==> config.mk <==
export PLATFORM = ihp-sg13g2
export DESIGN_NAME = reset_req_ctrl
export DESIGN_NICKNAME = d
export VERILOG_FILES = /design/src/rtl/reset_pkg.sv /design/src/rtl/sync_level.sv /design/src/rtl/reset_req_ctrl.sv
export SDC_FILE = /design/constraint.sdc
export NUM_CORES = 1
export LEC_CHECK = 0
export BUFFER_PORTS_ARGS = -buffer_cell sg13g2_buf_2
export CAP_MARGIN = 30
export CORE_MARGIN = 20
export CORE_UTILIZATION = 40
export DETAILED_ROUTE_END_ITERATION = 16
export PLACE_DENSITY_LB_ADDON = 0.05
export RECOVER_POWER = 50
export SLEW_MARGIN = 40
export SYNTH_ARGS = -nofsm -noshare
export SYNTH_HDL_FRONTEND = slang
export SYNTH_SLANG_ARGS = --single-unit
==> constraint.sdc <==
create_clock -name i_clk -period 1 [get_ports i_clk]
set_input_delay 0 -clock i_clk [delete_from_list [all_inputs] [get_ports i_clk]]
set_output_delay 0 -clock i_clk [all_outputs]
set_load 0.03 [all_outputs]
==> src/rtl/reset_pkg.sv <==
// Shared types and elaboration helpers for the cross-domain reset request controller.
package reset_pkg;

    typedef enum logic [1:0] {
        ST_IDLE    = 2'd0,
        ST_ASSERT  = 2'd1,
        ST_RELEASE = 2'd2,
        ST_DONE    = 2'd3
    } rst_state_e;

    // Counter only has to reach TIMEOUT_CYCLES-1; keep at least one bit.
    function automatic int unsigned cnt_width(input int unsigned timeout_cycles);
        return (timeout_cycles > 2) ? $clog2(timeout_cycles) : 1;
    endfunction

    function automatic bit params_legal(input int unsigned hold_cycles,
                                        input int unsigned timeout_cycles);
        return (hold_cycles >= 2) && (timeout_cycles > hold_cycles);
    endfunction

endpackage

==> src/rtl/sync_level.sv <==
// N-stage level synchronizer with asynchronous active-low clear; depth clamped to 2.
module sync_level #(
    parameter int unsigned STAGES = 2
) (
    input  logic i_clk,
    input  logic i_rst_n,
    input  logic i_d,
    output logic o_q
);

    localparam int unsigned N = (STAGES < 2) ? 2 : STAGES;

    (* ASYNC_REG = "TRUE", shreg_extract = "no" *) logic [N-1:0] sync_q;
    logic [N-1:0] sync_d;

    always_comb begin
        sync_d = {sync_q[N-2:0], i_d};
    end

    always_ff @(posedge i_clk or negedge i_rst_n) begin
        if (!i_rst_n) begin
            sync_q <= '0;
        end else begin
            sync_q <= sync_d;
        end
    end

    assign o_q = sync_q[N-1];

endmodule

==> src/rtl/reset_req_ctrl.sv <==
// Drives a held, acknowledged active-low reset request into a remote clock domain,
// with a timeout on both the enter-reset and leave-reset handshake phases.
module reset_req_ctrl
    import reset_pkg::*;
#(
    parameter int unsigned HOLD_CYCLES    = 16,
    parameter int unsigned TIMEOUT_CYCLES = 1024,
    parameter int unsigned SYNC_STAGES    = 2,
    parameter bit          POR_ASSERT     = 1'b1
) (
    input  logic i_clk,
    input  logic i_rst_n,
    input  logic i_rst_req,
    input  logic i_ack_async,
    output logic o_rst_n,
    output logic o_busy,
    output logic o_done,
    output logic o_timeout
);

    localparam int unsigned      CNT_W       = cnt_width(TIMEOUT_CYCLES);
    localparam logic [CNT_W-1:0] HOLD_LAST   = CNT_W'(HOLD_CYCLES - 1);
    localparam logic [CNT_W-1:0] TMO_LAST    = CNT_W'(TIMEOUT_CYCLES - 1);
    localparam rst_state_e       RESET_STATE = POR_ASSERT ? ST_ASSERT : ST_IDLE;

    if (!params_legal(HOLD_CYCLES, TIMEOUT_CYCLES)) begin : g_bad_params
        $error("reset_req_ctrl: TIMEOUT_CYCLES > HOLD_CYCLES >= 2 is required");
    end

    rst_state_e       state_q, state_d;
    logic [CNT_W-1:0] cnt_q, cnt_d;
    logic             rst_n_q, rst_n_d;
    logic             busy_q, busy_d;
    logic             done_q, done_d;
    logic             timeout_q, timeout_d;
    logic             ack_s;

    sync_level #(
        .STAGES (SYNC_STAGES)
    ) u_ack_sync (
        .i_clk   (i_clk),
        .i_rst_n (i_rst_n),
        .i_d     (i_ack_async),
        .o_q     (ack_s)
    );

    // Next state, counter and sticky timeout; outputs decoded from the next state.
    always_comb begin
        state_d   = state_q;
        cnt_d     = cnt_q;
        timeout_d = timeout_q;

        unique case (state_q)
            ST_IDLE: begin
                if (i_rst_req) begin
                    state_d   = ST_ASSERT;
                    cnt_d     = '0;
                    timeout_d = 1'b0;
                end
            end
            ST_ASSERT: begin
                // Hold time is enforced even when the remote already reports reset.
                if ((cnt_q >= HOLD_LAST) && ack_s) begin
                    state_d = ST_RELEASE;
                    cnt_d   = '0;
                end else if (cnt_q == TMO_LAST) begin
                    state_d   = ST_RELEASE;
                    cnt_d     = '0;
                    timeout_d = 1'b1;
                end else begin
                    cnt_d = cnt_q + CNT_W'(1);
                end
            end
            ST_RELEASE: begin
                if (!ack_s) begin
                    state_d = ST_DONE;
                    cnt_d   = '0;
                end else if (cnt_q == TMO_LAST) begin
                    state_d   = ST_DONE;
                    cnt_d     = '0;
                    timeout_d = 1'b1;
                end else begin
                    cnt_d = cnt_q + CNT_W'(1);
                end
            end
            ST_DONE: begin
                state_d = ST_IDLE;
                cnt_d   = '0;
            end
            default: begin
                state_d = ST_IDLE;
                cnt_d   = '0;
            end
        endcase

        rst_n_d = (state_d != ST_ASSERT);
        busy_d  = (state_d != ST_IDLE);
        done_d  = (state_d == ST_DONE);
    end

    // Remote domain stays in reset while this domain is in reset.
    always_ff @(posedge i_clk or negedge i_rst_n) begin
        if (!i_rst_n) begin
            state_q   <= RESET_STATE;
            cnt_q     <= '0;
            rst_n_q   <= 1'b0;
            busy_q    <= 1'b0;
            done_q    <= 1'b0;
            timeout_q <= 1'b0;
        end else begin
            state_q   <= state_d;
            cnt_q     <= cnt_d;
            rst_n_q   <= rst_n_d;
            busy_q    <= busy_d;
            done_q    <= done_d;
            timeout_q <= timeout_d;
        end
    end

    assign o_rst_n   = rst_n_q;
    assign o_busy    = busy_q;
    assign o_done    = done_q;
    assign o_timeout = timeout_q;

endmodule

# After elaboration in Yosys (flattened, before gate mapping)
# Cells that the tools add are included.
totals:
  ff_bits: 18
  in_bits: 4
  output_inout_bits: 4
  wordCells: 39
classes:
  n_addsub: 1
  order_cmp: 1
  eq_ne: 9
  mux: 16
  reduce_logical: 5
ops:
  columns: ["operator", "n"]
  rows:
  - ["$mux 10", 4]
  - ["$pmux 10 s4", 1]
  - ["$add 10x1->10 const B", 1]
  - ["$eq 10x10->1 const B", 1]
  - ["$ge 10x4->1 const B", 1]
  - ["$mux 2", 5]
  - ["$pmux 2 s4", 1]
  - ["$eq 2x2->1 const B", 3]
  - ["$mux 1", 4]
  - ["$ne 2x1->1 const B", 2]
  - ["$ne 2x2->1 const B", 2]
  - ["$reduce_and 4->1", 1]
  - ["$pmux 1 s3", 1]
  - ["$reduce_bool 3->1", 1]
  - ["$eq 2x1->1 const B", 1]
  - ["$logic_not 2->1", 1]
  - ["$reduce_bool 2->1", 1]
  - ["$logic_and 1x1->1", 1]

# Longest topological paths before layout
# Gate-level depths: netlist (run 1).
logic_depth:
  ltp_word: 5
  mapped_depth: 6
  depth_no_buf: 5

# By module
# A second synthesis (run 1) with hierarchy kept.
unflattened:
  hier_cells: 100
  hier_area_um2: 1672.8
by_module_without_submodules:
  columns: ["module", "n_inst", "cells_each", "area_each_um2", "seq_area_each_um2"]
  rows:
  - ["reset_req_ctrl", 1, 98, 1574.9, 783.8]
  - ["sync_level", 1, 2, 98.0, 98.0]

# Worst setup path before layout (run 1)
# Ideal clock, no wire load.
synth_path:
  kind: "reg2reg"
  from: "register cnt_q[6]"
  to: "register cnt_q[1]"
  t_arrival_ns: 0.893
  t_required_ns: 0.883
  slack_ns: -0.010
  path_stages_with_launch: 7
  cell_sequence: "dfrbpq_1 -> nor4_2 -> nand4_1 -> and2_1 -> buf_4 -> o21ai_1 -> a21o_1"
synth_between:
  elab_chain_len: 4
synth_rtl:
  columns: ["element", "line", "source"]
  rows:
  - ["start, declared", "reset_req_ctrl.sv:31", "logic [CNT_W-1:0] cnt_q, cnt_d;"]
  - ["start signal, assigned", "reset_req_ctrl.sv:112", "cnt_q <= cnt_d;"]
  - ["$ge 10x4->1 or $eq 10x10->1 (tied branches)", "reset_req_ctrl.sv:63, reset_req_ctrl.sv:66, reset_req_ctrl.sv:78", null]
  - ["$logic_and 1x1->1 or $mux 10 (tied branches)", "reset_req_ctrl.sv:63, reset_req_ctrl.sv:66, reset_req_ctrl.sv:78", null]
  - ["$mux 10 (on tied branches)", "reset_req_ctrl.sv:63, reset_req_ctrl.sv:75", null]
  - ["$pmux 10 s4 *", "reset_req_ctrl.sv:53", "unique case (state_q)"]
# Mark *: on every way between the ends. The rest lies on a longest branch, timed or not.
# A chain may end at the register's enable or synchronous reset.

# Final worst setup path (run 1)
# Same ends and word-level chain as after synthesis.

==> metrics, run 1 <==
Core Box Area=0.00383 mm²; internal reg-to-reg setup slack=-0.06 ns; die area=between 0.01 and 0.015 mm²; # setup viols final=8; Port Buffers=7; critical path peak fanout=4; Max-Cap Viols=0; HPWL after DPL=about 2.2 mm; top cells by area, synth=dfrbpq_1, a21o_1, nor3_1; drt pass-1 iters=4; top cell type's share of synthesized area=between 50% and 60%; Setup WS pre-CTS=-0.0730 ns; via count=792; P&R area growth vs syn=30.4%; num rows=16; Layout Utilization=55.0%; critical path start-end classification=reg -> reg; WL Metal3=roughly 1.2 mm; # fillers=220; Die H=between 100 and 150 µm; clock latency on the worst-skew pair=~0.20 ns; Root Driver=buf_2; Antenna Cells=0; Setup WS post-layout=-0.0601 ns; post-synth cell types=23; Mapped Cells=89; Initial Util=42.1%; worst setup path end=cnt_q[1]$_DFFE_PN0P_; GPL Wtd Cong=0.453; H-tree lvl count=2; IO Pins=8; Synth Register Bits=18; largest net degree at the start of global routing=9; max-fanout violation count=0; RR Endpoint=cnt_q[1]$_DFFE_PN0P_; initial DRC count=42; Routed Antenna Nets=0; worst slew pin tran=approximately 0.22 ns; number of global-route vias before repair=834; outcome=complete, but fails checks; Max Slew Vio Count=0; nature of the critical path endpoint=flip-flop; Synth Flop Type=dfrbpq_1; Worst-path clk slew=0.05 ns; Mean Syn Cell Area=roughly 18 µm²; r2r worst-path depth=6; R2R Path Start=cnt_q[6]$_DFFE_PN0P_; count leader, synth=dfrbpq_1; crit path from=cnt_q[6]$_DFFE_PN0P_; clk sinks=18; violated checks=negative setup slack; Layout Nets=143; yosys warns=1; Vias/cell=between 5 and 6; die width=104 µm; Post-Synthesis Cell Area=around 0.0016 mm²; total track usage=~4.3%; WL Metal4=53 µm; hold violation count in the final report=0; crit share post-route=106%; non-filler cells in the finished layout=139; leakage=around 120 nW; RSZ-0062 raised after global routing=yes; synth cell count leaders=dfrbpq_1, a21o_1, nor3_1; Clock Path Buffers=2; WL Metal2=1.64 mm; Setup Skew=about 0.0099 ns; Synth area leader=dfrbpq_1; Tapcells=0; Net Count, Synth=93; average wire per cell in the routed design=roughly 21 µm; startpoint types=flip-flop; # DRC=0; grt ovf=0; share of layout cells above drive strength 1=28.8%; slew margin rel.=91.3%; global-route wire length before repair=4.91 mm; Detailed Route WL=2.93 mm; Fmax achieved=around 940 MHz; Hold Crit Class=in -> async; TritonCTS clock tree=done; Top Metal Used=Metal4; Pwr per Cell Area=1130 mW/mm²; placed instance count=125; initial antenna violation count=0; required time worst endpoint=1.08 ns; Worst VDD drop=0.00403 V; crit path time final=1.06 ns; Setup Total Neg Slack=-0.270 ns; sequential area share after synthesis=54.6%; Crit path arrival time=1.14 ns; Hold WS=0.0795 ns; TritonCTS buffer count=5
-- registers in the layout, indices dropped and copies added (netlist names) --
register	flops
o_rst_n	1
cnt_q	10
state_q	2
u_ack_sync.sync_q	2
o_timeout	1
o_busy	1
o_done	1
-- power by group --
part           internal, mW  switching (mW)  total (mW)
sequential             1.19          0.0597        1.25
combinational         0.415           0.437       0.852
clock                 0.105           0.166       0.272
-- timing repair --
action                     CTS  global route
resized for setup           16             7
setup endpoints to repair   10            15
setup buffers                5             2
hold buffers                 1             0
pin swaps                   10             6
hold endpoints to repair     1             0
gates cloned                 0             0
-- cells in the final DEF (no fill, tap or decap), drive strengths merged --
cell         synthesis  routed
o21ai                6       6
nor2b                2       2
dfrbpq              18      18
or3                  1       1
dlygate4sd3          0       1
nand4                4       4
a22oi                2       2
inv                  5       7
nand3b               1       1
nor3                 8       8
nand3                2       2
nor4                 1       1
a21oi                4       4
and4                 2       2
buf                  2      49
nand2                8       8
nor2                 3       3
mux2                 2       2
a21o                13      13
and3                 2       2
and2                 3       3
-- layer usage --
layer   global-route usage [%]  up-vias
Metal4                  0.0916        0
Metal1                       -      440
Metal2                    11.2      339
Metal3                    6.52       13
Metal5                       0        -
-- layout make-up --
class / instances / area (µm²) / share of cell area [%]
Sequential cell: 18 / 893 / 42.4
Multi-Input combinational cell: 64 / 740 / 35.1
Timing Repair Buffer: 45 / 390 / 18.5
Clock buffer: 5 / 45.4 / 2.15
Inverter: 5 / 27.2 / 1.29
Clock inverter: 2 / 10.9 / 0.517
-- cells by family after synthesis --
family | after synthesis | synth area share [%]
simple gates | 37 | 22.8
compound gates | 25 | 17.2
flops | 18 | 54.6
buf+inv | 7 | 3.15
mux | 2 | 2.25
-- per-stage QoR --
step / power (mW) / cell area, µm²
6_report: 2.37 / 2110
4_1_cts: 2.35 / 2080
3_3_place_gp: 1.95 / 1890
2_1_floorplan: 1.72 / 1610
5_1_grt: 2.50 / 2110
3_5_place_dp: 1.97 / 1890
-- worst min-delay path by stage --
stage | to | depth (start not counted) | slack [ns] | start
CTS | u_ack_sync.sync_q[0]$_DFF_PN0_ | 1 | 0.03 | i_rst_n
detailed placement | u_ack_sync.sync_q[0]$_DFF_PN0_ | 1 | 0.09 | i_ack_async
finish | o_timeout$_DFFE_PN0P_ | 1 | 0.08 | i_rst_n
floorplan | u_ack_sync.sync_q[0]$_DFF_PN0_ | 0 | 0.03 | i_ack_async
global route | o_rst_n$_DFF_PN0_ | 3 | 0.08 | i_rst_req
global placement | u_ack_sync.sync_q[0]$_DFF_PN0_ | 1 | 0.09 | i_ack_async
-- worst max-delay path, stage by stage, from the launching register on --
cell and delay [ns]:
dfrbpq_1 0.19, nor4_2 0.15, nand4_1 0.16, and2_2 0.16, buf_8 0.09, o21ai_1 0.08, a21o_1 0.11
(Power assumes the default switching activity.)
==> run 2, diff against run 1 <==
- BUFFER_PORTS_ARGS: -buffer_cell sg13g2_buf_2 -> unset
- DONT_BUFFER_PORTS: unset -> 1
==> run 2 against run 1 <==
The run still ends with negative setup slack unresolved; critical path depth did not move; worst setup slack got worse by 0.0064 ns; via count fell by 2.7%; flip-flop and latch count did not move; sequential share of layout area rose by 2.1 points; clock power fell by 4%; first-iteration DRC count rose by 38%.
==> metrics, run 2 (same netlist as run 1, synthesis figures left out) <==
outcome=complete, but fails checks; violated checks=negative setup slack; Max-Cap Viols=0; final instance area=0.00201 mm²; Fmax achieved=938 MHz; max-fanout violation count=0; Detailed Route WL=2.85 mm; initial DRC count=58; Largest Register=cnt_q; critical path peak fanout=6; biggest regs=cnt_q: 10 flops, state_q: 2 flops, u_ack_sync.sync_q: 2 flops; required time worst endpoint=1.08 ns; Hold Crit Class=in -> reg; num rows=16; clk sinks=18; Pwr per Cell Area=1150 mW/mm²; Hold WS=0.0204 ns; clock latency on the worst-skew pair=0.19 ns; Vias/cell=6.02; die width=104 µm; crit share post-route=107%; RSZ-0062 raised after global routing=yes; slew margin rel.=about nine tenths; critical path start-end classification=reg -> reg; total track usage=3.98%; TritonCTS buffer count=5; most common cell after layout, fill and taps aside=buf_1; number of global-route vias before repair=roughly 780; Port Buffers=0; # setup viols final=10; Worst VDD drop=0.00470 V; register area=between 800 and 900 µm²; grt ovf=0; Tapcells=0; startpoint types=flip-flop; Setup Total Neg Slack=-0.350 ns; # DRC=0; Crit path arrival time=1.15 ns; Routed Antenna Nets=0; grt Metal3 use=6.69%; Max Slew Vio Count=0; worst slew pin tran=0.237 ns; Setup WS post-layout=-0.0665 ns; nature of the critical path endpoint=flip-flop; P&R area growth vs syn=24.4%; Clock Path Buffers=2; grt Metal2 use=between 9 and 10%; Layout Nets=around 130; initial antenna violation count=0; dpl cell area=roughly 0.0018 mm²; GRT busiest layer=Metal2; die area=0.0107 mm²; via count=slightly below 800; area of the multi-input gates=728 µm²; Root Driver=buf_2; global-route wire length before repair=4.56 mm; Power, Total=2.30 mW; Core Box Area=approximately 0.0038 mm²; Die H=104 µm; Initial Util=around 42%; Antenna Cells=0; commonest cells after routing, fill and taps aside=buf_1, a21o_1, dfrbpq_1; GPL Wtd Cong=approximately 0.46; HPWL after DPL=between 1.5 and 2 mm; hold violation count in the final report=0; IO Pins=8; drt pass-1 iters=4; share of layout cells above drive strength 1=22.7%; TritonCTS clock tree=done; crit path time final=1.07 ns; number of flip-flops in the largest register=10; # fillers=213; Setup Skew=0.00764 ns; leakage=125 nW; average wire per cell in the routed design=22.3 µm; largest net degree at the start of global routing=19; H-tree lvl count=2; Metal4 Track Usage GR=0%; Worst-path clk slew=0.06 ns
run 2: changes by cell type in the layout (fill, tap and decap cells not counted), sizes merged:
cell,change
dlygate4sd3,+1
buf,-12
run 2: final timing paths:
kind,from,endpoint,slack (ns),cells after the start
worst max-delay path,cnt_q[7]$_DFFE_PN0P_,cnt_q[4]$_DFFE_PN0P_,-0.07,6
worst min-delay path,i_rst_req,o_rst_n$_DFF_PN0_,0.02,2
worst max register to register,cnt_q[7]$_DFFE_PN0P_,cnt_q[4]$_DFFE_PN0P_,-0.07,6
worst min register to register,u_ack_sync.sync_q[0]$_DFF_PN0_,u_ack_sync.sync_q[1]$_DFF_PN0_,0.20,0
max in group asynchronous,i_rst_n,o_rst_n$_DFF_PN0_,0.32,2
min in group asynchronous,i_rst_n,state_q[0]$_DFF_PN1_,0.37,1
run 2: through the flow:
step | cells | util (%) | worst slack, ns
2_1_floorplan | 89 | - | 0.00997
3_5_place_dp | 111 | 46.6 | -0.0467
3_3_place_gp | 111 | 46.6 | -0.0470
6_report | 128 | 52.4 | -0.0665
4_1_cts | 126 | 51.7 | -0.0676
5_1_grt | 128 | 52.4 | -0.163
run 2: worst max-delay path, stage by stage (launching register included):
cell	delay, ns
dfrbpq_2	0.20
nor4_2	0.15
nand4_1	0.17
and2_2	0.15
buf_8	0.08
o21ai_1	0.08
a21o_1	0.12
run 2: final cells by class:
cell class | instances | share of cell area (%)
flip-flops and latches | 18 | 44.4
repair buffers | 34 | 15.2
clock inverters | 2 | 0.542
clock buffers | 5 | 2.26
inverters | 5 | 1.36
multi-input cells | 64 | 36.2
run 2: timing repair:
item / 4_1_cts / 5_1_grt
setup endpoints to repair: 12 / 15
cloned: 0 / 0
hold endpoints to repair: 19 / 0
setup buffers: 6 / 0
pin swaps: 5 / 4
gates resized for setup: 13 / 4
hold buffers: 2 / 0
run 2: per-layer routing:
metal | up-vias | wire length (µm)
Metal1 | 411 | -
Metal4 | 0 | 70
Metal5 | - | 0
Metal3 | 10 | 1330
Metal2 | 350 | 1450
run 2: where the power goes:
part	total [mW]	switching [mW]	internal, mW
Sequential	1.29	0.0982	1.19
Clock	0.262	0.157	0.105
Combinational	0.746	0.366	0.379
Total	2.30	0.622	1.68
==> run 3, diff against run 2 <==
- CORE_AREA: unset -> 20 20 83 86
- CORE_MARGIN: 20 -> unset
- CORE_UTILIZATION: 40 -> unset
- DIE_AREA: unset -> 0 0 103 106
==> run 3 against run 2 <==
The run still ends with negative setup slack unresolved; first-iteration DRC count down 57%; wire length down 3.5%; maximum frequency up 0.48%; worst setup slack better by 0.0051 ns; die area up 1.9%; total power up 2.5%; flip-flop and latch count unchanged; via count down 1.3%; final cell count up 1.6%; global-route usage down 0.19 points; clock power about the same.
==> metrics, run 3 (same netlist as run 1, synthesis figures left out) <==
TritonCTS buffer count=5; Vias/cell=just under 6; die width=about 100 µm; clk sinks=18; area of the multi-input gates=715 µm²; Root Driver=buf_2; Worst-path clk slew=0.05 ns; nature of the critical path endpoint=flip-flop; total track usage=3.80%; Hold WS=0.0722 ns; worst slew pin tran=roughly 0.23 ns; drt pass-1 iters=4; num rows=16; slew margin rel.=90.7%; TritonCTS clock tree=done; RSZ-0062 raised after global routing=yes; Clock Path Buffers=2; crit path time final=1.06 ns; critical path peak fanout=8; Worst VDD drop=0.00739 V; startpoint types=flip-flop; dpl cell area=0.00180 mm²; Setup WS post-layout=-0.0613 ns; # setup viols final=9; Initial Util=42.8%; max-fanout violation count=0; via count=761; Layout Nets=134; global-route wire length before repair=4.28 mm; critical path start-end classification=reg -> reg; Routed Antenna Nets=0; Core Box Area=0.00377 mm²; final instance area=0.00202 mm²; largest net degree at the start of global routing=19; P&R area growth vs syn=25.3%; IO Pins=8; average wire per cell in the routed design=21.1 µm; most common cell after layout, fill and taps aside=buf_1; Layout Utilization=53.6%; H-tree lvl count=2; die area=about 0.011 mm²; Antenna Cells=0; Max-Cap Viols=0; Die H=106 µm; # DRC=0; Fmax achieved=between 900 and 1000 MHz; initial antenna violation count=0; commonest cells after routing, fill and taps aside=buf_1, dfrbpq_1, a21o_1; Max Slew Vio Count=0; hold violation count in the final report=0; crit share post-route=106%; Setup Skew=0.00451 ns; biggest regs=cnt_q: 10 flops, state_q: 2 flops, u_ack_sync.sync_q: 2 flops; clock latency on the worst-skew pair=0.19 ns; grt ovf=0; share of layout cells above drive strength 1=20.0%; number of global-route vias before repair=~760; outcome=complete, but fails checks; # fillers=approximately 210; Largest Register=cnt_q; Pwr per Cell Area=between 1000 and 1500 mW/mm²; register area=889 µm²; leakage=120 nW; Hold Crit Class=in -> reg; GPL Wtd Cong=approximately 0.47; Detailed Route WL=2.75 mm; number of flip-flops in the largest register=10; Crit path arrival time=1.14 ns; Port Buffers=0; required time worst endpoint=1.08 ns; HPWL after DPL=1.85 mm; violated checks=negative setup slack; Tapcells=0; initial DRC count=25
## run 3: cell count changes in the layout (fill, tap and decap cells not counted), sizes merged
cell	before	now
buf	37	38
dlygate4sd3	2	3
## run 3: final timing paths
path / start / end / slack, ns / depth (start not counted)
max reg2reg: cnt_q[7]$_DFFE_PN0P_ / cnt_q[8]$_DFFE_PN0P_ / -0.06 / 7
min: i_rst_req / o_busy$_DFF_PN0_ / 0.07 / 3
max in group asynchronous: i_rst_n / cnt_q[8]$_DFFE_PN0P_ / 0.28 / 3
min reg2reg: u_ack_sync.sync_q[0]$_DFF_PN0_ / u_ack_sync.sync_q[1]$_DFF_PN0_ / 0.20 / 0
min in group asynchronous: i_rst_n / o_timeout$_DFFE_PN0P_ / 0.42 / 2
max: cnt_q[7]$_DFFE_PN0P_ / cnt_q[8]$_DFFE_PN0P_ / -0.06 / 7
## run 3: cell type report
cell class,instances,share of cell area [%]
repair buffers,36,16.6
inverters,5,1.35
flip-flops and latches,18,43.9
clock inverters,2,0.538
multi-input cells,64,35.3
clock buffers,5,2.24
## run 3: power by group
part | internal (mW) | switching, mW | total (mW)
Combinational | 0.431 | 0.380 | 0.810
Clock | 0.105 | 0.159 | 0.264
Sequential | 1.19 | 0.0965 | 1.28
## run 3: worst max-delay path: stages (launching register included)
cell      delay (ns)
dfrbpq_2        0.20
nor4_2          0.16
nand4_1         0.14
buf_1           0.11
nand2_2         0.08
buf_1           0.09
and2_1          0.08
mux2_1          0.09
## run 3: routing by layer
layer,GRT usage [%],routed length [µm],vias up
Metal2,9.61,1430,336
Metal1,-,-,419
Metal5,0,0,-
Metal4,0,21,0
Metal3,6.09,1290,6
## run 3: per-stage QoR
step	power (mW)	setup slack, ns	TNS, ns	cells
after global placement	1.94	-0.0520	-0.257	113
final	2.36	-0.0613	-0.292	130
after detailed placement	1.94	-0.0671	-0.478	113
after global routing	2.48	-0.143	-1.14	130
after CTS	2.27	-0.0663	-0.365	126
after floorplan	1.72	0.00997	0	89
## run 3: timing repair
item / in CTS / in global routing
setup buffers: 4 / 1
endpoints found under the setup margin: 11 / 15
pin swaps: 12 / 11
endpoints found under the hold margin: 19 / 1
hold buffers: 2 / 1
gates resized for setup: 8 / 7
